`config.mk`:
```
export PLATFORM = ihp-sg13g2
export DESIGN_NAME = seg_scan_mux
export DESIGN_NICKNAME = d
export VERILOG_FILES = /design/src/rtl/seg_scan_mux.sv
export SDC_FILE = /design/constraint.sdc
export NUM_CORES = 1
export LEC_CHECK = 0
export ABC_AREA = 1
export BUFFER_PORTS_ARGS = -buffer_cell sg13g2_buf_2
export CAP_MARGIN = 10
export CORE_UTILIZATION = 60
export DETAILED_ROUTE_END_ITERATION = 7
export PLACE_DENSITY = 0.87
export SLEW_MARGIN = 15
export SYNTH_ARGS = -nofsm -noshare
export SYNTH_HDL_FRONTEND = slang
export SYNTH_SLANG_ARGS = --single-unit
```
`constraint.sdc`:
```
create_clock -name clk -period 1.75 [get_ports clk]
set_clock_uncertainty 0.1 [all_clocks]
set_input_delay 0.175 -clock clk [delete_from_list [all_inputs] [get_ports clk]]
set_output_delay 0.175 -clock clk [all_outputs]
set_load 0.005 [all_outputs]
```
`src/rtl/seg_scan_mux.sv`:
```
// Six-digit 7-segment scan multiplexer. It snapshots all six patterns once per
// frame and blanks the display at the start of each digit slot.
module seg_scan_mux #(
  parameter int SCAN_DIV  = 50000,
  parameter int BLANK_CYC = 16
) (
  input  logic       clk,
  input  logic       reset,
  input  logic       en,
  input  logic [6:0] an0,
  input  logic [6:0] an1,
  input  logic [6:0] an2,
  input  logic [6:0] an3,
  input  logic [6:0] an4,
  input  logic [6:0] an5,
  output logic [6:0] seg_out,
  output logic [5:0] dig_en,
  output logic       frame_tick
);

  localparam int CNT_W = (SCAN_DIV > 1) ? $clog2(SCAN_DIV) : 1;
  localparam logic [CNT_W-1:0] CNT_LAST  = CNT_W'(SCAN_DIV - 1);
  localparam logic [CNT_W-1:0] CNT_BLANK = CNT_W'(BLANK_CYC);

  logic [CNT_W-1:0] cnt;
  logic [2:0]       idx;
  logic [6:0]       frame_buf [6];

  logic             frame_start;
  logic             blanking;
  logic [6:0]       seg_sel;
  logic [5:0]       dig_sel;

  assign frame_start = (cnt == '0) && (idx == 3'd0);
  assign blanking    = (cnt < CNT_BLANK);

  always_comb begin
    seg_sel = 7'h7F;
    dig_sel = 6'h3F;
    case (idx)
      3'd0: begin seg_sel = frame_buf[0]; dig_sel = 6'h3E; end
      3'd1: begin seg_sel = frame_buf[1]; dig_sel = 6'h3D; end
      3'd2: begin seg_sel = frame_buf[2]; dig_sel = 6'h3B; end
      3'd3: begin seg_sel = frame_buf[3]; dig_sel = 6'h37; end
      3'd4: begin seg_sel = frame_buf[4]; dig_sel = 6'h2F; end
      3'd5: begin seg_sel = frame_buf[5]; dig_sel = 6'h1F; end
      default: begin seg_sel = 7'h7F; dig_sel = 6'h3F; end
    endcase
  end

  always_ff @(posedge clk or negedge reset) begin
    if (!reset) begin
      cnt        <= '0;
      idx        <= 3'd0;
      for (int k = 0; k < 6; k++) frame_buf[k] <= 7'h7F;
      seg_out    <= 7'h7F;
      dig_en     <= 6'h3F;
      frame_tick <= 1'b0;
    end else if (en) begin
      // The snapshot lands inside blanking, so it never disturbs a lit digit.
      if (frame_start) begin
        frame_buf[0] <= an0;
        frame_buf[1] <= an1;
        frame_buf[2] <= an2;
        frame_buf[3] <= an3;
        frame_buf[4] <= an4;
        frame_buf[5] <= an5;
      end
      frame_tick <= frame_start;
      seg_out    <= blanking ? 7'h7F : seg_sel;
      dig_en     <= blanking ? 6'h3F : dig_sel;
      if (cnt == CNT_LAST) begin
        cnt <= '0;
        idx <= (idx == 3'd5) ? 3'd0 : idx + 3'd1;
      end else begin
        cnt <= cnt + 1'b1;
      end
    end else begin
      seg_out    <= 7'h7F;
      dig_en     <= 6'h3F;
      frame_tick <= 1'b0;
    end
  end

endmodule

```
==> results of run 1 <==
==> area by class of cell <==
cell class / count / area share
Multi-Input combinational cell: 215 / 0.240
Inverter: 74 / 0.0513
Clock buffer: 17 / 0.0499
Timing Repair Buffer: 134 / 0.188
Sequential cell: 75 / 0.468
Clock inverter: 5 / 0.00347
==> power groups by stage <==
| stage | clock [mW] | combinational [mW] | sequential (mW) |
|---|---|---|---|
| after global placement | 0 | 0.198 | 2.48 |
| after CTS | 1.15 | 0.267 | 2.46 |
| after floorplan | 0 | 0.119 | 2.48 |
| after detailed placement | 0 | 0.203 | 2.49 |
| final | 1.13 | 0.272 | 2.47 |
| after global routing | 1.23 | 0.301 | 2.47 |
==> routing by layer <==
| metal | vias to the layer above | routed length, um | global-route usage | part of all wire |
|---|---|---|---|---|
| Metal5 | - | 39 | 0 | 0.0030 |
| Metal4 | 5 | 996 | 0.0142 | 0.077 |
| Metal3 | 139 | 4990 | 0.141 | 0.38 |
| Metal2 | 1398 | 6970 | 0.278 | 0.54 |
| Metal1 | 1536 | - | - | - |
==> critical path: cells and delay by family <==
family | cells | cell delay (ns)
buffers and inverters | 3 | 0.57
and+or+nand+nor | 7 | 0.87
==> cell usage after synthesis (2+ instances only) <==
cell	n	area share
xnor2_1	6	0.014
nor3_2	2	0.0054
nand2_2	3	0.0054
a21oi_1	3	0.0045
nor2b_1	6	0.0090
nand2b_1	8	0.012
nand3_1	15	0.022
dfrbpq_1	75	0.61
buf_1	3	0.0036
a22oi_1	15	0.027
nor3_1	16	0.024
nand2_1	61	0.073
nor2_1	29	0.035
o21ai_1	46	0.069
buf_4	6	0.014
inv_1	74	0.066
==> kinds of logic after synthesis <==
| group | share of synthesized area |
|---|---|
| and+or+nand+nor | 0.193 |
| DFF | 0.606 |
| AOI/OAI and AO/OA | 0.100 |
| xor gates and xnor gates | 0.0167 |
| buffers and inverters | 0.0843 |
==> registers in the layout (all words and copies together) (netlist names) <==
| register | flops |
|---|---|
| frame_buf | 42 |
| cnt | 16 |
| seg_out | 7 |
| dig_en | 6 |
| idx | 3 |
| frame_tick | 1 |
==> metrics by stage <==
step           setup WS [ns]  hold WS, ns  power, mW  cell area (um^2)
2_1_floorplan          0.668        0.148       2.59              6070
3_3_place_gp           0.442        0.180       2.68              6720
3_5_place_dp           0.385        0.181       2.69              6720
4_1_cts                0.307        0.191       3.88              7850
5_1_grt                0.118        0.214       4.00              7850
6_report               0.244        0.190       3.87              7850
==> cell usage in the layout, fill, tap and decap left out <==
cell / count
nand2b_1: 8
buf_1: 32
nor2b_1: 6
nor4_1: 1
a22oi_1: 15
xor2_1: 1
inv_1: 79
dlygate4sd3_1: 44
nand4_1: 1
o21ai_1: 46
nand2_1: 61
buf_4: 1
a21oi_1: 3
dfrbpq_1: 75
nand3b_1: 1
buf_2: 58
nor2_1: 29
buf_8: 16
nor3_1: 16
nor3_2: 2
nand3_1: 15
nand2_2: 3
xnor2_1: 6
nor2_2: 1
==> path summary, 6_finish.rpt <==
path / slack [ns] / endpoint
max: 0.24 / cnt[14]
min: 0.19 / cnt[2]
max reg2reg: 0.26 / frame_buf[11]
min reg2reg: 0.19 / cnt[2]
max in group asynchronous: 0.71 / frame_buf[35]
min in group asynchronous: 0.31 / frame_buf[26]
==> run_results.csv, run 1 <==
group,metric,value,unit
worst_setup_path,critPathRequiredTime,1.85,ns
worst_setup_path,worst-path-max-fanout,7,
worst_setup_path,timing.critical_path.from,"en",
placement,io_buffer_count,58,
placement,dp.cells,454,
detailed_routing,first_iter_violations,347,
power,swShare,0.159,
sta,worstMarginPinSlew,0.543,ns
worst_setup_path,cp-start-kind,"primary input",
placement,hpwl,8310,um
worst_setup_path,critical_path_class,"in -> reg",
logic_synthesis,ys_seq_area_frac,0.606,
worst_hold_path,hp-class,"reg -> reg",
finish,n_fill_cell,359,
logic_synthesis,synth_top_flop_cell,"dfrbpq_1",
sta,post-route-period-util,0.860,
worst_setup_path,slowest_delay,0.36,ns
floorplanning,fp.dieArea,18400,um^2
power,vdd_drop_max,3.28,mV
sta,min_period,1.51,ns
logic_synthesis,synth_warnings,1,
grt,grtUsageTotal,0.104,
placement,place.gp.congestion,0.510,
grt,overflow,0,
grt,grt_pass1_vias,3134,
detailed_routing,viasPerCell,5.92,
floorplanning,start_util,0.618,
power,power_density,493,nW/um^2
finish,areaGrowthSynthToFinish,29.5,%
floorplanning,core_area,9810,um^2
floorplanning,die_w,136,um
run,cap_violations,0,
finish,drive_above_1_share,0.156,
sta,finalSetupTns,0,ns
finish,multi_input_area,1880,um^2
power,clkPwrFrac,0.293,
finish,final-seq-area,3670,um^2
finish,insertedDiodeCount,0,
clocking,clock_sinks,75,
power,p_comb_frac,0.070,
detailed_routing,post-route-drc-count,0,
floorplanning,ios,59,
status,violations,"fanout limit",
worst_setup_path,cpMostUsedCell,"nand2_1",
logic_synthesis,syn-cell-area,6070,um^2
clocking,clkLatencyLatePin,0.34,ns
finish,final_nets,562,
power,leakagePower,187,nW
clocking,cts-resized-gates,0,
clocking,cts_setup_buffers,0,
status,outcome,"finished, violations left",
detailed_routing,vias,3078,
logic_synthesis,yosysUniqueCellTypes,21,
clocking,cts_tree,"done",
power,power_switching,615,uW
floorplanning,nWellTaps,0,
sta,hold_violations,0,
floorplanning,row_count,26,
sta,rsz0062_at_grt,"false",
power,p_int,3.26,mW
worst_setup_path,cp_slowest_cell,"dlygate4sd3_1",
finish,finalNonFillerCells,520,
detailed_routing,drtPass1Iterations,4,
sta,worst_slew_margin_rel,0.784,
grt,grt_max_degree,17,
sta,setup_violations,0,
power,p_seq_frac,0.637,
clocking,cts-htree-levels,4,
logic_synthesis,syn_nets,418,
clocking,path_clk_slew,0.03,ns
finish,utilization,0.800,
floorplanning,chipHeight,136,um
grt,antenna_found_initial,0,
logic_synthesis,synth_area_per_cell,16.3,um^2
clocking,clock_tree.buffer_depth,2,
clocking,hold_buffers,44,
clocking,numCtsBuffers,17,
worst_hold_path,hold_start,"cnt[2]",
sta,finalMaxSlewViolations,0,
worst_setup_path,crit_chain,"dlygate4sd3_1, buf_2, inv_1, nor3_1, nand3_1, nor3_1, nand2_1, nand2_1, nand2_1, nor2_1",
sta,drv_fanout,1,
worst_setup_path,r2r_start,"cnt[11]",
clocking,cts-root-buf,"buf_4",
detailed_routing,routedWlPerCell,25.0,um
grt,grt_pass1_wl,20700,um
logic_synthesis,synthCells,373,
logic_synthesis,synth_seq_cells,75,
worst_hold_path,hold-path-cell-count,1,
sta,max_freq,664,MHz
detailed_routing,wl,13000,um
detailed_routing,antenna_left,0,
worst_setup_path,cp-end-kind,"register",
worst_setup_path,r2r_cells,8,
worst_setup_path,cp.arrival,1.60,ns
No activity file was read; power rests on OpenSTA's default activity.
==> inputs of run 2 (changes only) <==
- PLACE_DENSITY: 0.87 -> 0.86
==> run_results.csv, run 2 (synthesis results as in run 1) <==
group,metric,value,unit
detailed_routing,post-route-drc-count,0,
finish,final_cell_mix,"inv_1 (79), dfrbpq_1 (75), nand2_1 (61), buf_2 (58), o21ai_1 (46)",
worst_setup_path,cpMostUsedCell,"buf_1",
worst_setup_path,cp.arrival,1.58,ns
finish,final_common_cell,"inv_1",
power,power_switching,611,uW
finish,top_regs,"frame_buf x42, cnt x16, seg_out x7",
grt,grtUsageTotal,0.0973,
grt,antenna_found_initial,0,
worst_setup_path,path_delay_family,"simple AND/OR/NAND/NOR gates",
power,p_int,3.26,mW
detailed_routing,antenna_left,0,
floorplanning,row_count,26,
grt,grt_pass1_vias,3042,
detailed_routing,routedWlPerCell,23.5,um
detailed_routing,viasPerCell,5.77,
finish,insertedDiodeCount,0,
worst_setup_path,r2r_start,"idx[0]",
power,leakagePower,183,nW
worst_setup_path,worst-path-max-fanout,8,
worst_setup_path,r2r-end,"frame_buf[34]",
finish,drive_above_1_share,0.156,
clocking,cts-resized-gates,0,
floorplanning,die_w,136,um
finish,areaGrowthSynthToFinish,29.5,%
sta,finalSetupTns,0,ns
sta,setup_violations,0,
detailed_routing,drtPass1Iterations,4,
clocking,hold_buffers,44,
finish,max_flop_register,"frame_buf",
clocking,clkLatencyLatePin,0.33,ns
run,cap_violations,0,
placement,place.gp.congestion,0.512,
detailed_routing,first_iter_violations,275,
sta,post-route-period-util,0.852,
sta,hold_violations,0,
sta,worstMarginPinSlew,0.535,ns
power,p_comb_frac,0.070,
detailed_routing,wl_metal2,6590,um
placement,dp_slack,0.332,ns
clocking,clock_sinks,75,
clocking,path_clk_slew,0.03,ns
sta,rsz0062_at_grt,"false",
finish,n_fill_cell,366,
detailed_routing,wl_metal3,4880,um
detailed_routing,wl,12200,um
grt,grt_pass1_wl,19500,um
sta,max_freq,671,MHz
worst_setup_path,critPathRequiredTime,1.84,ns
finish,final_area,7850,um^2
worst_setup_path,cp-end-kind,"register",
sta,worst_slew_margin_rel,0.787,
clocking,cts-htree-levels,4,
worst_setup_path,timing.critical_path.from,"idx[0]",
clocking,numCtsBuffers,17,
placement,placed_area,6720,um^2
power,p_seq_frac,0.637,
power,vdd_drop_max,5.58,mV
worst_hold_path,hp-class,"reg -> reg",
worst_setup_path,crit_buf_inv,2,
worst_setup_path,cp_slowest_cell,"dfrbpq_1",
power,swShare,0.158,
floorplanning,nWellTaps,0,
floorplanning,fp.dieArea,18400,um^2
worst_setup_path,r2r_cells,7,
sta,min_period,1.49,ns
worst_setup_path,crit_path_end,"frame_buf[34]",
sta,layout_setup_ws,0.260,ns
grt,overflow,0,
power,power_density,493,nW/um^2
clocking,cts_setup_buffers,0,
finish,final_nets,562,
worst_setup_path,critical_path_class,"reg -> reg",
placement,io_buffer_count,58,
detailed_routing,vias,3000,
finish,largest_register_ffs,42,
power,clkPwrFrac,0.293,
floorplanning,chipHeight,136,um
placement,hpwl,8180,um
sta,finalMaxSlewViolations,0,
floorplanning,ios,59,
worst_setup_path,crit_chain,"nor2_1, nand2_1, nor3_1, nand2_2, buf_1, buf_1, o21ai_1",
detailed_routing,metal4_length,716,um
status,violations,"fanout limit",
worst_setup_path,cp-start-kind,"register",
clocking,cts_tree,"done",
worst_setup_path,worst-path-stages,7,
clocking,cts-root-buf,"buf_4",
sta,drv_fanout,1,
floorplanning,core_area,9810,um^2
worst_setup_path,r2r_slack,0.26,ns
status,outcome,"finished, violations left",
floorplanning,start_util,0.618,
clocking,clock_tree.buffer_depth,2,
worst_setup_path,slowest_delay,0.21,ns
grt,grt_max_degree,17,
## run 2: power groups by stage
stage          clock network [mW]  logic (mW)  registers [mW]
3_5_place_dp                    0       0.202            2.49
4_1_cts                      1.14       0.265            2.46
3_3_place_gp                    0       0.197            2.48
6_report                     1.13       0.272            2.46
2_1_floorplan                   0       0.119            2.48
5_1_grt                      1.22       0.301            2.47
## run 2: worst min-delay path by stage
stage,slack (ns),endpoint,start,depth (start not counted)
final,0.19,frame_buf[9],frame_buf[9],2
after global routing,0.21,frame_buf[10],frame_buf[10],2
after CTS,0.19,frame_buf[0],frame_buf[0],2
after detailed placement,0.18,frame_buf[9],frame_buf[9],2
after global placement,0.18,frame_buf[4],frame_buf[4],2
after floorplan,0.15,cnt[0],en,1
## run 2: routing by layer
metal	GRT usage	share of wire	vias up
Metal1	-	-	1537
Metal3	0.136	0.40	107
Metal2	0.261	0.54	1354
Metal4	0.00798	0.059	2
Metal5	0	0.0011	-
## run 2: per-stage QoR
step	instances	total power, mW	util	hold WS (ns)
floorplan	373	2.59	-	0.148
global placement	454	2.68	0.685	0.179
detailed placement	454	2.69	0.685	0.182
CTS	520	3.87	0.800	0.191
global route	520	3.99	0.800	0.211
finish	520	3.87	0.800	0.194
## run 2: worst min-delay path, delay by kind of cell (launching register included)
kind            cells  cell delay [ns]
simple gates        1             0.05
flops               1             0.18
compound gates      1             0.04
## run 2: layout make-up
cell class	count	area, um^2	share of cell area
inverter	74	403	0.0513
timing repair buffer	134	1480	0.188
clock buffer	17	392	0.0499
clock inverter	5	27.2	0.00347
sequential	75	3670	0.468
multi-input combinational	215	1880	0.240
==> inputs of run 3 (changes only) <==
- PLACE_DENSITY: 0.86 -> 0.95
==> run_results.csv, run 3 (synthesis results as in run 1) <==
group,metric,value,unit
detailed_routing,routedWlPerCell,28.9,um
finish,areaGrowthSynthToFinish,29.6,%
status,outcome,"finished, violations left",
placement,io_buffer_count,58,
clocking,cts_tree,"done",
clocking,path_clk_slew,0.03,ns
clocking,cts-resized-gates,0,
worst_setup_path,worst-path-max-fanout,8,
detailed_routing,wl_metal3,5590,um
floorplanning,nWellTaps,0,
grt,grt_pass1_vias,3234,
worst_hold_path,hp-class,"reg -> reg",
clocking,clkLatencyLatePin,0.33,ns
placement,place.gp.congestion,0.505,
worst_setup_path,cp-end-kind,"register",
detailed_routing,wl,15100,um
floorplanning,ios,59,
power,power_density,499,nW/um^2
worst_setup_path,r2r_cells,7,
status,violations,"fanout limit",
grt,overflow,0,
sta,drv_fanout,1,
worst_hold_path,min_to,"frame_buf[12]",
sta,min_period,1.59,ns
detailed_routing,vias,3385,
sta,finalSetupTns,0,ns
power,leakagePower,192,nW
clocking,numCtsBuffers,17,
worst_setup_path,r2r_slack,0.16,ns
clocking,cts-htree-levels,4,
finish,largest_register_ffs,42,
placement,hpwl,8740,um
run,cap_violations,0,
worst_hold_path,hold_start,"frame_buf[12]",
sta,setup_violations,0,
detailed_routing,first_iter_violations,476,
detailed_routing,post-route-drc-count,0,
sta,finalMaxSlewViolations,0,
floorplanning,row_count,26,
grt,grtUsageTotal,0.118,
floorplanning,start_util,0.618,
finish,final_common_cell,"inv_1",
detailed_routing,viasPerCell,6.50,
grt,grt_max_degree,17,
sta,rsz0062_at_grt,"false",
finish,final_cell_mix,"inv_1 (79), dfrbpq_1 (75), nand2_1 (61), buf_2 (58), o21ai_1 (46)",
sta,worstMarginPinSlew,0.449,ns
finish,final_nets,563,
worst_setup_path,cp-start-kind,"register",
finish,drive_above_1_share,0.155,
grt,grt_pass1_wl,23200,um
worst_setup_path,critPathRequiredTime,1.83,ns
worst_setup_path,r2r_start,"idx[1]",
finish,top_regs,"frame_buf x42, cnt x16, seg_out x7",
floorplanning,core_area,9810,um^2
placement,dp_slack,0.322,ns
worst_setup_path,cp.arrival,1.68,ns
detailed_routing,antenna_left,0,
worst_hold_path,hold-path-cell-count,2,
detailed_routing,metal4_length,1660,um
power,vdd_drop_max,4.70,mV
sta,layout_setup_ws,0.158,ns
sta,post-route-period-util,0.909,
finish,insertedDiodeCount,0,
clocking,clock_tree.buffer_depth,2,
detailed_routing,wl_metal2,7820,um
clocking,clock_sinks,75,
worst_setup_path,r2r-end,"frame_buf[14]",
floorplanning,die_w,136,um
sta,hold_violations,0,
sta,max_freq,628,MHz
floorplanning,fp.dieArea,18400,um^2
detailed_routing,drtPass1Iterations,4,
grt,antenna_found_initial,0,
clocking,cts-root-buf,"buf_4",
worst_setup_path,critical_path_class,"reg -> reg",
finish,max_flop_register,"frame_buf",
sta,worst_slew_margin_rel,0.821,
floorplanning,chipHeight,136,um
==> run 3: cell types whose count changed in the layout (fill, tap and decap cells not counted), sizes merged <==
cell	before	now
buf	107	108
==> run 3: worst max path at each step <==
| stage | start | end | slack, ns | depth (start not counted) |
|---|---|---|---|---|
| 2_1_floorplan | cnt[8] | idx[2] | 0.67 | 6 |
| 3_3_place_gp | idx[1] | frame_buf[6] | 0.43 | 7 |
| 3_5_place_dp | idx[1] | frame_buf[3] | 0.32 | 7 |
| 4_1_cts | idx[1] | frame_buf[3] | 0.30 | 7 |
| 5_1_grt | idx[1] | frame_buf[11] | 0.04 | 8 |
| 6_report | idx[1] | frame_buf[14] | 0.16 | 7 |
==> run 3: layout make-up <==
class                      count  area (um^2)
sequential                    75         3670
fill                         323         1950
multi-input combinational    215         1880
timing repair buffer         135         1480
inverter                      74          403
clock buffer                  17          392
clock inverter                 5         27.2
==> run 3: timing repair <==
item / 4_1_cts / 5_1_grt
setup buffers: 0 / 0
hold buffers: 44 / 0
hold endpoints to repair: 49 / 0
==> run 3: per-stage QoR <==
stage | area (um^2) | utilization | cells | power (mW) | hold slack, ns
floorplan | 6070 | - | 373 | 2.59 | 0.148
global placement | 6720 | 0.685 | 454 | 2.68 | 0.176
detailed placement | 6720 | 0.685 | 455 | 2.70 | 0.179
CTS | 7860 | 0.801 | 521 | 3.89 | 0.190
global route | 7860 | 0.801 | 521 | 4.03 | 0.200
finish | 7860 | 0.801 | 521 | 3.93 | 0.190
==> run 3: critical path, stage by stage (launching register included) <==
cell and delay, ns:
dfrbpq_1 0.21, nor2_1 0.09, nand2_1 0.15, nor3_1 0.20, nand2_2 0.18, buf_1 0.19
buf_1 0.17, o21ai_1 0.15
==> run 3: per-layer routing <==
metal   global-route usage  vias to the layer above  part of all wire
Metal1                   -                     1533                 -
Metal2               0.321                     1585              0.52
Metal3               0.153                      265              0.37
Metal4              0.0214                        2              0.11
Metal5                   0                        -          0.000066
==> run 3: power breakdown <==
| part | internal [mW] | total (mW) | switching [mW] |
|---|---|---|---|
| sequential | 2.42 | 2.47 | 0.0564 |
| combinational | 0.144 | 0.287 | 0.143 |
| clock | 0.697 | 1.17 | 0.469 |
